--- config.mk ---
export PLATFORM = ihp-sg13g2
export DESIGN_NAME = divide_by_n
export DESIGN_NICKNAME = d
export VERILOG_FILES = /design/src/rtl/divn_pkg.sv /design/src/rtl/divn_shadow.sv /design/src/rtl/divide_by_n.sv
export SDC_FILE = /design/constraint.sdc
export NUM_CORES = 1
export LEC_CHECK = 0
export ABC_AREA = 1
export BUFFER_PORTS_ARGS = -buffer_cell sg13g2_buf_2
export CORE_MARGIN = 30
export CORE_UTILIZATION = 33
export CTS_CLUSTER_SIZE = 5
export DETAILED_ROUTE_END_ITERATION = 12
export PLACE_DENSITY_LB_ADDON = 0.15
export SYNTH_ARGS = -nofsm -noshare
export SYNTH_HDL_FRONTEND = slang
export SYNTH_SLANG_ARGS = --single-unit
--- constraint.sdc ---
create_clock -name clk -period 2 [get_ports clk]
set_clock_uncertainty 0.05 [all_clocks]
set_input_delay 0.2 -clock clk [delete_from_list [all_inputs] [get_ports clk]]
set_output_delay 0.2 -clock clk [all_outputs]
set_load 0.005 [all_outputs]
--- src/rtl/divn_pkg.sv ---
// Shared types and helpers for the runtime-programmable clock-enable divider.
// Helpers work at a fixed 32-bit width so any WIDTH up to 32 can use them.
package divn_pkg;

    typedef enum logic {
        DIVN_PULSE  = 1'b0,
        DIVN_SQUARE = 1'b1
    } divn_mode_t;

    localparam int DIVN_MAX_W = 32;

    function automatic logic [DIVN_MAX_W-1:0] divn_eff(input logic [DIVN_MAX_W-1:0] div);
        return (div == '0) ? DIVN_MAX_W'(1) : div;
    endfunction

    // One extra bit keeps ceil(n/2) exact even for the largest divisor.
    function automatic logic [DIVN_MAX_W:0] divn_half(input logic [DIVN_MAX_W-1:0] n);
        return ({1'b0, n} + (DIVN_MAX_W+1)'(1)) >> 1;
    endfunction

endpackage

--- src/rtl/divn_shadow.sv ---
// Shadow register for divisor/mode updates: holds a pending request and
// moves it to the active settings only on an apply edge (wrap or idle at 0).
module divn_shadow
    import divn_pkg::*;
#(
    parameter int WIDTH        = 8,
    parameter int DEFAULT_DIV  = 3,
    parameter int DEFAULT_MODE = 0
) (
    input  logic             clk,
    input  logic             reset,
    input  logic             div_load,
    input  logic [WIDTH-1:0] div_in,
    input  logic             mode_in,
    input  logic             apply,
    output logic [WIDTH-1:0] div_act,
    output divn_mode_t       mode_act,
    output logic             pend_valid
);

    localparam divn_mode_t RESET_MODE = (DEFAULT_MODE != 0) ? DIVN_SQUARE : DIVN_PULSE;

    logic [WIDTH-1:0] div_act_q, div_act_d;
    logic [WIDTH-1:0] div_pend_q, div_pend_d;
    divn_mode_t       mode_act_q, mode_act_d;
    divn_mode_t       mode_pend_q, mode_pend_d;
    logic             pend_valid_q, pend_valid_d;

    // A load coinciding with an apply edge bypasses the shadow entirely.
    always_comb begin
        div_act_d    = div_act_q;
        mode_act_d   = mode_act_q;
        div_pend_d   = div_pend_q;
        mode_pend_d  = mode_pend_q;
        pend_valid_d = pend_valid_q;
        if (apply) begin
            if (div_load) begin
                div_act_d  = div_in;
                mode_act_d = divn_mode_t'(mode_in);
            end else if (pend_valid_q) begin
                div_act_d  = div_pend_q;
                mode_act_d = mode_pend_q;
            end
            pend_valid_d = 1'b0;
        end else if (div_load) begin
            div_pend_d   = div_in;
            mode_pend_d  = divn_mode_t'(mode_in);
            pend_valid_d = 1'b1;
        end
    end

    always_ff @(posedge clk) begin
        if (reset) begin
            div_act_q    <= WIDTH'(DEFAULT_DIV);
            mode_act_q   <= RESET_MODE;
            div_pend_q   <= '0;
            mode_pend_q  <= DIVN_PULSE;
            pend_valid_q <= 1'b0;
        end else begin
            div_act_q    <= div_act_d;
            mode_act_q   <= mode_act_d;
            div_pend_q   <= div_pend_d;
            mode_pend_q  <= mode_pend_d;
            pend_valid_q <= pend_valid_d;
        end
    end

    assign div_act    = div_act_q;
    assign mode_act   = mode_act_q;
    assign pend_valid = pend_valid_q;

endmodule

--- src/rtl/divide_by_n.sv ---
// Runtime-programmable divide-by-N enable generator (pulse or square output).
// Defining DIVN_PHASE_OUT_EN exposes the internal counter on port 'phase'.
module divide_by_n
    import divn_pkg::*;
#(
    parameter int WIDTH        = 8,
    parameter int DEFAULT_DIV  = 3,
    parameter int DEFAULT_MODE = 0
) (
    input  logic             clk,
    input  logic             reset,
    input  logic             en,
    input  logic             div_load,
    input  logic [WIDTH-1:0] div_in,
    input  logic             mode_in,
    output logic             y,
    output logic             tick,
    output logic             busy
`ifdef DIVN_PHASE_OUT_EN
    ,
    output logic [WIDTH-1:0] phase
`endif
);

    logic [WIDTH-1:0]      cnt_q, cnt_d;
    logic [WIDTH-1:0]      div_act;
    divn_mode_t            mode_act;
    logic                  pend_valid;
    logic [DIVN_MAX_W-1:0] effN;
    logic [DIVN_MAX_W:0]   halfN;
    logic                  atEnd;
    logic                  apply;

    divn_shadow #(
        .WIDTH       (WIDTH),
        .DEFAULT_DIV (DEFAULT_DIV),
        .DEFAULT_MODE(DEFAULT_MODE)
    ) u_shadow (
        .clk       (clk),
        .reset     (reset),
        .div_load  (div_load),
        .div_in    (div_in),
        .mode_in   (mode_in),
        .apply     (apply),
        .div_act   (div_act),
        .mode_act  (mode_act),
        .pend_valid(pend_valid)
    );

    // New settings only land while cnt is 0 after the edge, so periods are never cut short.
    always_comb begin
        effN  = divn_eff(DIVN_MAX_W'(div_act));
        halfN = divn_half(effN);
        atEnd = (DIVN_MAX_W'(cnt_q) == (effN - DIVN_MAX_W'(1)));
        tick  = en && atEnd;
        apply = tick || (!en && (cnt_q == '0));
        cnt_d = cnt_q;
        if (en) begin
            cnt_d = atEnd ? '0 : cnt_q + WIDTH'(1);
        end
        if (mode_act == DIVN_SQUARE) begin
            y = ((DIVN_MAX_W+1)'(cnt_q) < halfN);
        end else begin
            y = (cnt_q == '0);
        end
    end

    always_ff @(posedge clk) begin
        if (reset) begin
            cnt_q <= '0;
        end else begin
            cnt_q <= cnt_d;
        end
    end

    assign busy = pend_valid;

`ifdef DIVN_PHASE_OUT_EN
    assign phase = cnt_q;
`endif

endmodule

==> results of run 1 <==
## Yosys cell counts (all sizes together), types with 2 or more instances
cell     n
a21oi    4
buf      6
dfrbpq  27
inv     30
nand2   76
nand2b  15
nand3   21
nand3b   2
nand4    2
nor2    51
nor2b    9
nor3    13
o21ai   13
xnor2    7
## power breakdown
part,internal (mW),total (mW),switching [mW]
Clock,0.0945,0.222,0.128
Sequential,0.791,0.812,0.0202
Combinational,0.116,0.279,0.163
Total,1.00,1.31,0.310
## kinds of logic after synthesis
family / after synthesis / synth area share (%)
simple gates: 189 / 45.2
buf+inv: 36 / 6.96
flops: 27 / 39.6
compound gates: 18 / 4.94
xor+xnor: 7 / 3.04
other cells: 1 / 0.217
## metrics by stage
stage / std cells / util [%] / area, sq um / setup slack (ns)
finish: 336 / 38.9 / 3830 / 0.236
floorplan: 304 / - / 3530 / 0.476
global route: 336 / 38.9 / 3830 / 0.0386
detailed placement: 327 / 37.5 / 3700 / 0.0949
global placement: 327 / 37.5 / 3700 / 0.136
CTS: 333 / 38.3 / 3770 / 0.00498
## sequential cells by signal (all words and copies together), names as in the netlist
name	flops
u_shadow.pend_valid	1
u_shadow.mode_act	1
cnt_q	8
u_shadow.div_act	8
u_shadow.div_pend_q	8
u_shadow.mode_pend_q	1
## metal layers
layer / share of wire [%] / vias to the layer above
Metal1: - / 977
Metal2: 54 / 622
Metal4: 2.0 / 2
Metal5: 0.39 / -
Metal3: 43 / 19
## worst paths after layout
| check | from | endpoint | slack, ns | cells after the start |
|---|---|---|---|---|
| worst max-delay path | u_shadow.div_act[0]$_SDFFE_PP1P_ | y | 0.24 | 14 |
| worst min-delay path | reset | u_shadow.pend_valid$_SDFFE_PP0P_ | 0.08 | 2 |
| worst max register to register | u_shadow.div_act[7]$_SDFFE_PP0P_ | u_shadow.div_pend_q[2]$_SDFFE_PP0P_ | 0.26 | 19 |
| worst min register to register | cnt_q[2]$_SDFFE_PP0P_ | cnt_q[2]$_SDFFE_PP0P_ | 0.28 | 2 |
## final cells by class
| type | count | share of cell area [%] |
|---|---|---|
| clock buffer | 5 | 1.89 |
| clock inverter | 1 | 0.142 |
| inverter | 30 | 4.26 |
| multi-input combinational | 214 | 46.9 |
| sequential | 27 | 34.5 |
| tie | 27 | 5.11 |
| timing repair buffer | 32 | 7.15 |
## timing repair
item                                   in CTS  in global routing
setup buffers                               0                  3
gates resized for setup                     0                  4
endpoints found under the hold margin       0                  0
setup endpoints to repair                   0                 13
==> metrics.yaml, run 1 <==
status:
  status: "finished, final reports clean"
final_layout:
  n_antenna_cell: 0
  drive_gt1_share_pct: 8.63
  seq_area_sq_um: 1320
  fill_cells: 691
  multiInputGateArea_sq_um: 1800
  fin_nets: 350
  final_common_cell: "nand2_1"
  most-common-layout-cells: "nand2_1 (74), nor2_1 (50), inv_1 (31)"
  syn_to_final_growth_pct: 14.8
clocking:
  clk_root_buffer_cell: "buf_4"
  cts_buffers: 5
  cts.sinks: 27
  cts_tree: "done"
  worstSkewPairLatency_ns: 0.20
  clk_pin_slew_ns: 0.05
  clk_path_buf_depth: 2
  hold_buffers: 0
  ctsHtreeMaxLevel: 2
sta:
  final_max_slew_viol_count: 0
  finalCriticalPeriod_ns: 1.76
  tns_ns: 0
  worst_pin_slew_ns: 0.237
  drv_fanout: 0
  grt_setup_unrepaired: "false"
  min_period_over_period_pct: 88.2
  slew_headroom_pct: 90.6
  whs_ns: 0.0790
  fmaxAchievable_mhz: 567
  hold_violations: 0
  finalSetupViolCount: 0
synthesis:
  syn_area_sq_um: 3340
  synth_area_leader_cell: "dfrbpq_1"
  ys_ff_latch: 27
  synth_ff_type: "dfrbpq_1"
  yosys.area.top_type_share_pct: 39.6
  netlist_instances: 278
  ys_types: 22
  synth_area_per_cell_sq_um: 12.0
  synth_seq_area_share_pct: 39.6
  synth_area_leaders: "dfrbpq_1 (40%), nand2_1 (16%), nor2_1 (11%), nand3_1 (5.7%), inv_1 (4.9%)"
  yosys_warnings: 1
detailed_routing:
  wl_metal3_microns: 2440
  drtIter0Drc: 83
  drc: 0
  viasPerCell: 4.82
  wl_metal4_microns: 113
  wl_per_cell_microns: 16.9
  dr_total_vias: 1620
  wl_metal2_microns: 3080
  totalWireLength_microns: 5660
  firstDrtPassIters: 4
  ant_nets: 0
worst_setup_path:
  cp.required_ns: 1.75
  path_common_cell: "nand2_1"
  arrival_ns: 1.51
  slowest_delay_ns: 0.22
  crit_chain: "nand2_1 -> nor2_2 -> inv_1 -> nor3_2 -> nand2_2 -> xnor2_1 -> a22oi_1 -> nand2_1 -> nand2_1 -> nand2_1 -> nand2_1 -> nand2_1 -> nand2_1 -> buf_2"
  critPathTopFamily: "simple AND/OR/NAND/NOR gates"
  cp_max_fo: 4
  path_buf_inv: 2
  crit_path_end_kind: "output port"
  critPathLaunchType: "flip-flop"
  crit_slowest_cell: "dfrbpq_1"
  path_class: "flip-flop to output port"
floorplan:
  core_sq_um: 9860
  die_area_sq_um: 25800
  initial_utilization_pct: 33.9
  die_x_microns: 161
  taps: 0
  io_pins: 16
  die_h_microns: 161
  num_rows: 26
power_and_ir_drop:
  power_density_nw_per_um2: 343
  p_leak_nw: 378
  peakVddDrop_v: 0.00322
  p_total_mw: 1.31
grt:
  use_metal2_pct: 7.37
  grt_usage_pct: 3.07
  grt_antenna_before_repair: 0
  grt_max_degree: 9
  grt-busiest-layer: "Metal2"
  metal4_usage_pct: 0
  grt_pass1_wl_microns: 9170
  grt_pass1_vias: 1617
  metal3_usage_pct: 5.13
  grt-ovfl-total: 0
run:
  cap_viol_max_count: 0
placed_design:
  globalplace.congestion: 0.477
  portBuffers: 15
  post-dp-hpwl_microns: 4620
min_path:
  min_path_type: "input port to flip-flop"
(Power assumes the default switching activity.)
==> inputs of run 2 (changes only) <==
--- a/config.mk
+++ b/config.mk
@@ -5,7 +5,6 @@
 export SDC_FILE = /design/constraint.sdc
 export NUM_CORES = 1
 export LEC_CHECK = 0
-export ABC_AREA = 1
 export BUFFER_PORTS_ARGS = -buffer_cell sg13g2_buf_2
 export CORE_MARGIN = 30
 export CORE_UTILIZATION = 33
==> constraint.sdc (replaced) <==
create_clock -name clk -period 1.7 [get_ports clk]
set_clock_uncertainty 0.05 [all_clocks]
set_input_delay 0.17 -clock clk [delete_from_list [all_inputs] [get_ports clk]]
set_output_delay 0.17 -clock clk [all_outputs]
set_load 0.005 [all_outputs]
==> metrics.yaml, run 2 <==
clocking:
  clk_path_buf_depth: 2
  cts_tree: "done"
  worstSkewPairLatency_ns: 0.20
  clk_pin_slew_ns: 0.05
  cts.sinks: 27
  ctsHtreeMaxLevel: 2
  cts_buffers: 5
  clk_root_buffer_cell: "buf_4"
  hold_buffers: 0
detailed_routing:
  ant_nets: 0
  dr_total_vias: 1927
  drtIter0Drc: 92
  drc: 0
  viasPerCell: 5.63
  totalWireLength_microns: 7630
  firstDrtPassIters: 4
  wl_per_cell_microns: 22.3
min_path:
  holdCritStartpoint: "div_in[3]"
  holdPathStages: 3
  min_path_type: "input port to flip-flop"
  whs_endpoint: "u_shadow.div_act[3]$_SDFFE_PP0P_"
grt:
  grt_pass1_wl_microns: 11900
  grt_pass1_vias: 1950
  grt_antenna_before_repair: 0
  grt_max_degree: 9
  grt-ovfl-total: 0
  grt_usage_pct: 3.62
power_and_ir_drop:
  p_leak_nw: 400
  peakVddDrop_v: 0.00398
  power_density_nw_per_um2: 387
worst_setup_path:
  r2r_end: "u_shadow.div_pend_q[6]$_SDFFE_PP0P_"
  arrival_ns: 1.75
  path_class: "flip-flop to flip-flop"
  cp_max_fo: 5
  cp.required_ns: 1.73
  crit_slowest_cell: "dfrbpq_2"
  critPathLaunchType: "flip-flop"
  crit_chain: "nor4_2 -> buf_2 -> buf_2 -> a21oi_2 -> o21ai_1 -> a221oi_1 -> nand3_1 -> buf_1 -> and3_2 -> buf_8 -> mux2_1"
  path_common_cell: "buf_2"
  rrSetupSlack_ns: -0.01
  crit_path_end_kind: "flip-flop"
  timing.rr.start: "u_shadow.div_act[4]$_SDFFE_PP0P_"
  reg2regPathDepth: 11
  slowest_delay_ns: 0.20
status:
  violations: "negative setup slack"
  status: "finished, violations left"
final_layout:
  post-route-util_pct: 41.8
  drive_gt1_share_pct: 17.0
  fin_nets: 356
  n_antenna_cell: 0
  final_common_cell: "buf_1"
  most-common-layout-cells: "buf_1 (34), nor2b_1 (30), tiehi (27)"
  stdcell_count: 342
  syn_to_final_growth_pct: 21.5
sta:
  setup_ws_ns: -0.0119
  hold_violations: 0
  finalSetupViolCount: 7
  slew_headroom_pct: 90.8
  min_period_over_period_pct: 101
  final_max_slew_viol_count: 0
  grt_setup_unrepaired: "true"
  worst_pin_slew_ns: 0.230
  finalCriticalPeriod_ns: 1.71
  fmaxAchievable_mhz: 584
  drv_fanout: 0
floorplan:
  io_pins: 16
  die_h_microns: 166
  taps: 0
  core_sq_um: 10700
  die_x_microns: 166
  num_rows: 27
  die_area_sq_um: 27500
  initial_utilization_pct: 34.4
synthesis:
  yosys_warnings: 1
  syn_area_sq_um: 3690
  synth_ff_type: "dfrbpq_1"
  synth_area_leaders: "dfrbpq_1 (36%), nor2b_1 (7.4%), xnor2_1 (5.1%), o21ai_1 (4.9%), nor2_1 (4.7%)"
  yosysMostFrequentCell: "nor2b_1"
  synth_seq_area_share_pct: 35.8
  synth.top_cells.by_count: "nor2b_1 (30), dfrbpq_1 (27), nor2_1 (24)"
  ys_ff_latch: 27
  synth_area_leader_cell: "dfrbpq_1"
  yosys.area.top_type_share_pct: 35.8
  ys_types: 32
  netlist_instances: 262
  synth_area_per_cell_sq_um: 14.1
placed_design:
  portBuffers: 15
  globalplace.congestion: 0.478
  post-dp-hpwl_microns: 5830
  placedCellCount: 323
run:
  cap_viol_max_count: 0
==> run 2: changes by cell type after synthesis, moves of 11 or more <==
cell / delta
nor2b_1: +22
inv_1: -19
a22oi_1: +11
nand3_1: -13
nor2_1: -27
a21oi_1: +13
nand2_1: -64
==> run 2: per-stage QoR <==
| stage | hold WS [ns] | setup WS (ns) | total power [mW] | TNS, ns | area (sq um) |
|---|---|---|---|---|---|
| 6_report | 0.151 | -0.0119 | 1.74 | -0.0558 | 4490 |
| 5_1_grt | 0.145 | -0.102 | 1.83 | -1.51 | 4490 |
| 4_1_cts | 0.128 | -0.0146 | 1.71 | -0.0283 | 4350 |
| 3_5_place_dp | 0.315 | -0.0496 | 1.41 | -0.132 | 4140 |
| 3_3_place_gp | 0.308 | -0.0133 | 1.41 | -0.0593 | 4140 |
| 2_1_floorplan | 0.242 | 0.0927 | 1.29 | 0 | 3880 |
==> run 2: where the power goes <==
part / total [mW] / internal [mW] / switching [mW]
clock: 0.256 / 0.111 / 0.145
sequential: 0.967 / 0.935 / 0.0322
combinational: 0.513 / 0.256 / 0.256
total: 1.74 / 1.30 / 0.433
==> run 2: layout make-up <==
type / count / area (sq um)
repair buffers: 64 / 617
fillers: 721 / 6240
clock buffers: 5 / 72.6
clock inverters: 1 / 5.44
tie cells: 27 / 196
inverters: 11 / 59.9
flip-flops and latches: 27 / 1330
multi-input cells: 207 / 2200
==> run 2: worst max-delay path: cells and delay by family, from the launching register on <==
| family | cells | cell delay (ns) |
|---|---|---|
| buf+inv | 4 | 0.41 |
| compound gates | 3 | 0.32 |
| flops | 1 | 0.20 |
| mux | 1 | 0.15 |
| simple gates | 3 | 0.46 |
==> run 2: worst max-delay path by stage <==
stage,startpoint,end,slack (ns),cells past startpoint
after floorplan,u_shadow.div_act[2]$_SDFFE_PP0P_,u_shadow.div_act[2]$_SDFFE_PP0P_,0.09,10
after global placement,u_shadow.div_act[4]$_SDFFE_PP0P_,u_shadow.mode_act$_SDFFE_PP0P_,-0.01,8
after detailed placement,u_shadow.div_act[7]$_SDFFE_PP0P_,u_shadow.div_act[7]$_SDFFE_PP0P_,-0.05,9
after CTS,u_shadow.div_act[5]$_SDFFE_PP0P_,u_shadow.div_act[7]$_SDFFE_PP0P_,-0.01,9
after global routing,u_shadow.div_act[4]$_SDFFE_PP0P_,u_shadow.div_pend_q[6]$_SDFFE_PP0P_,-0.10,11
final,u_shadow.div_act[4]$_SDFFE_PP0P_,u_shadow.div_pend_q[6]$_SDFFE_PP0P_,-0.01,11
==> run 2: cells by family after synthesis <==
kind of cell	count (synthesis)	share of synthesized area, %
AO/OA/AOI/OAI	59	16.4
XOR/XNOR	15	5.90
buffers and inverters	27	5.90
flip-flops	27	35.8
multiplexers	9	4.43
other	1	0.197
AND/OR/NAND/NOR	124	31.3
==> run 2: what timing repair did <==
item | CTS | global route
setup endpoints to repair | 14 | 28
pin swaps | 9 | 20
resized for setup | 17 | 19
setup buffers | 9 | 5
==> run 2: per-layer routing <==
layer	global-route usage [%]	vias to the layer above	wire, microns	part of all wire [%]
Metal5	0	-	0	0
Metal1	-	1065	-	-
Metal2	8.80	835	4150	54
Metal4	0	0	142	1.9
Metal3	5.99	27	3330	44
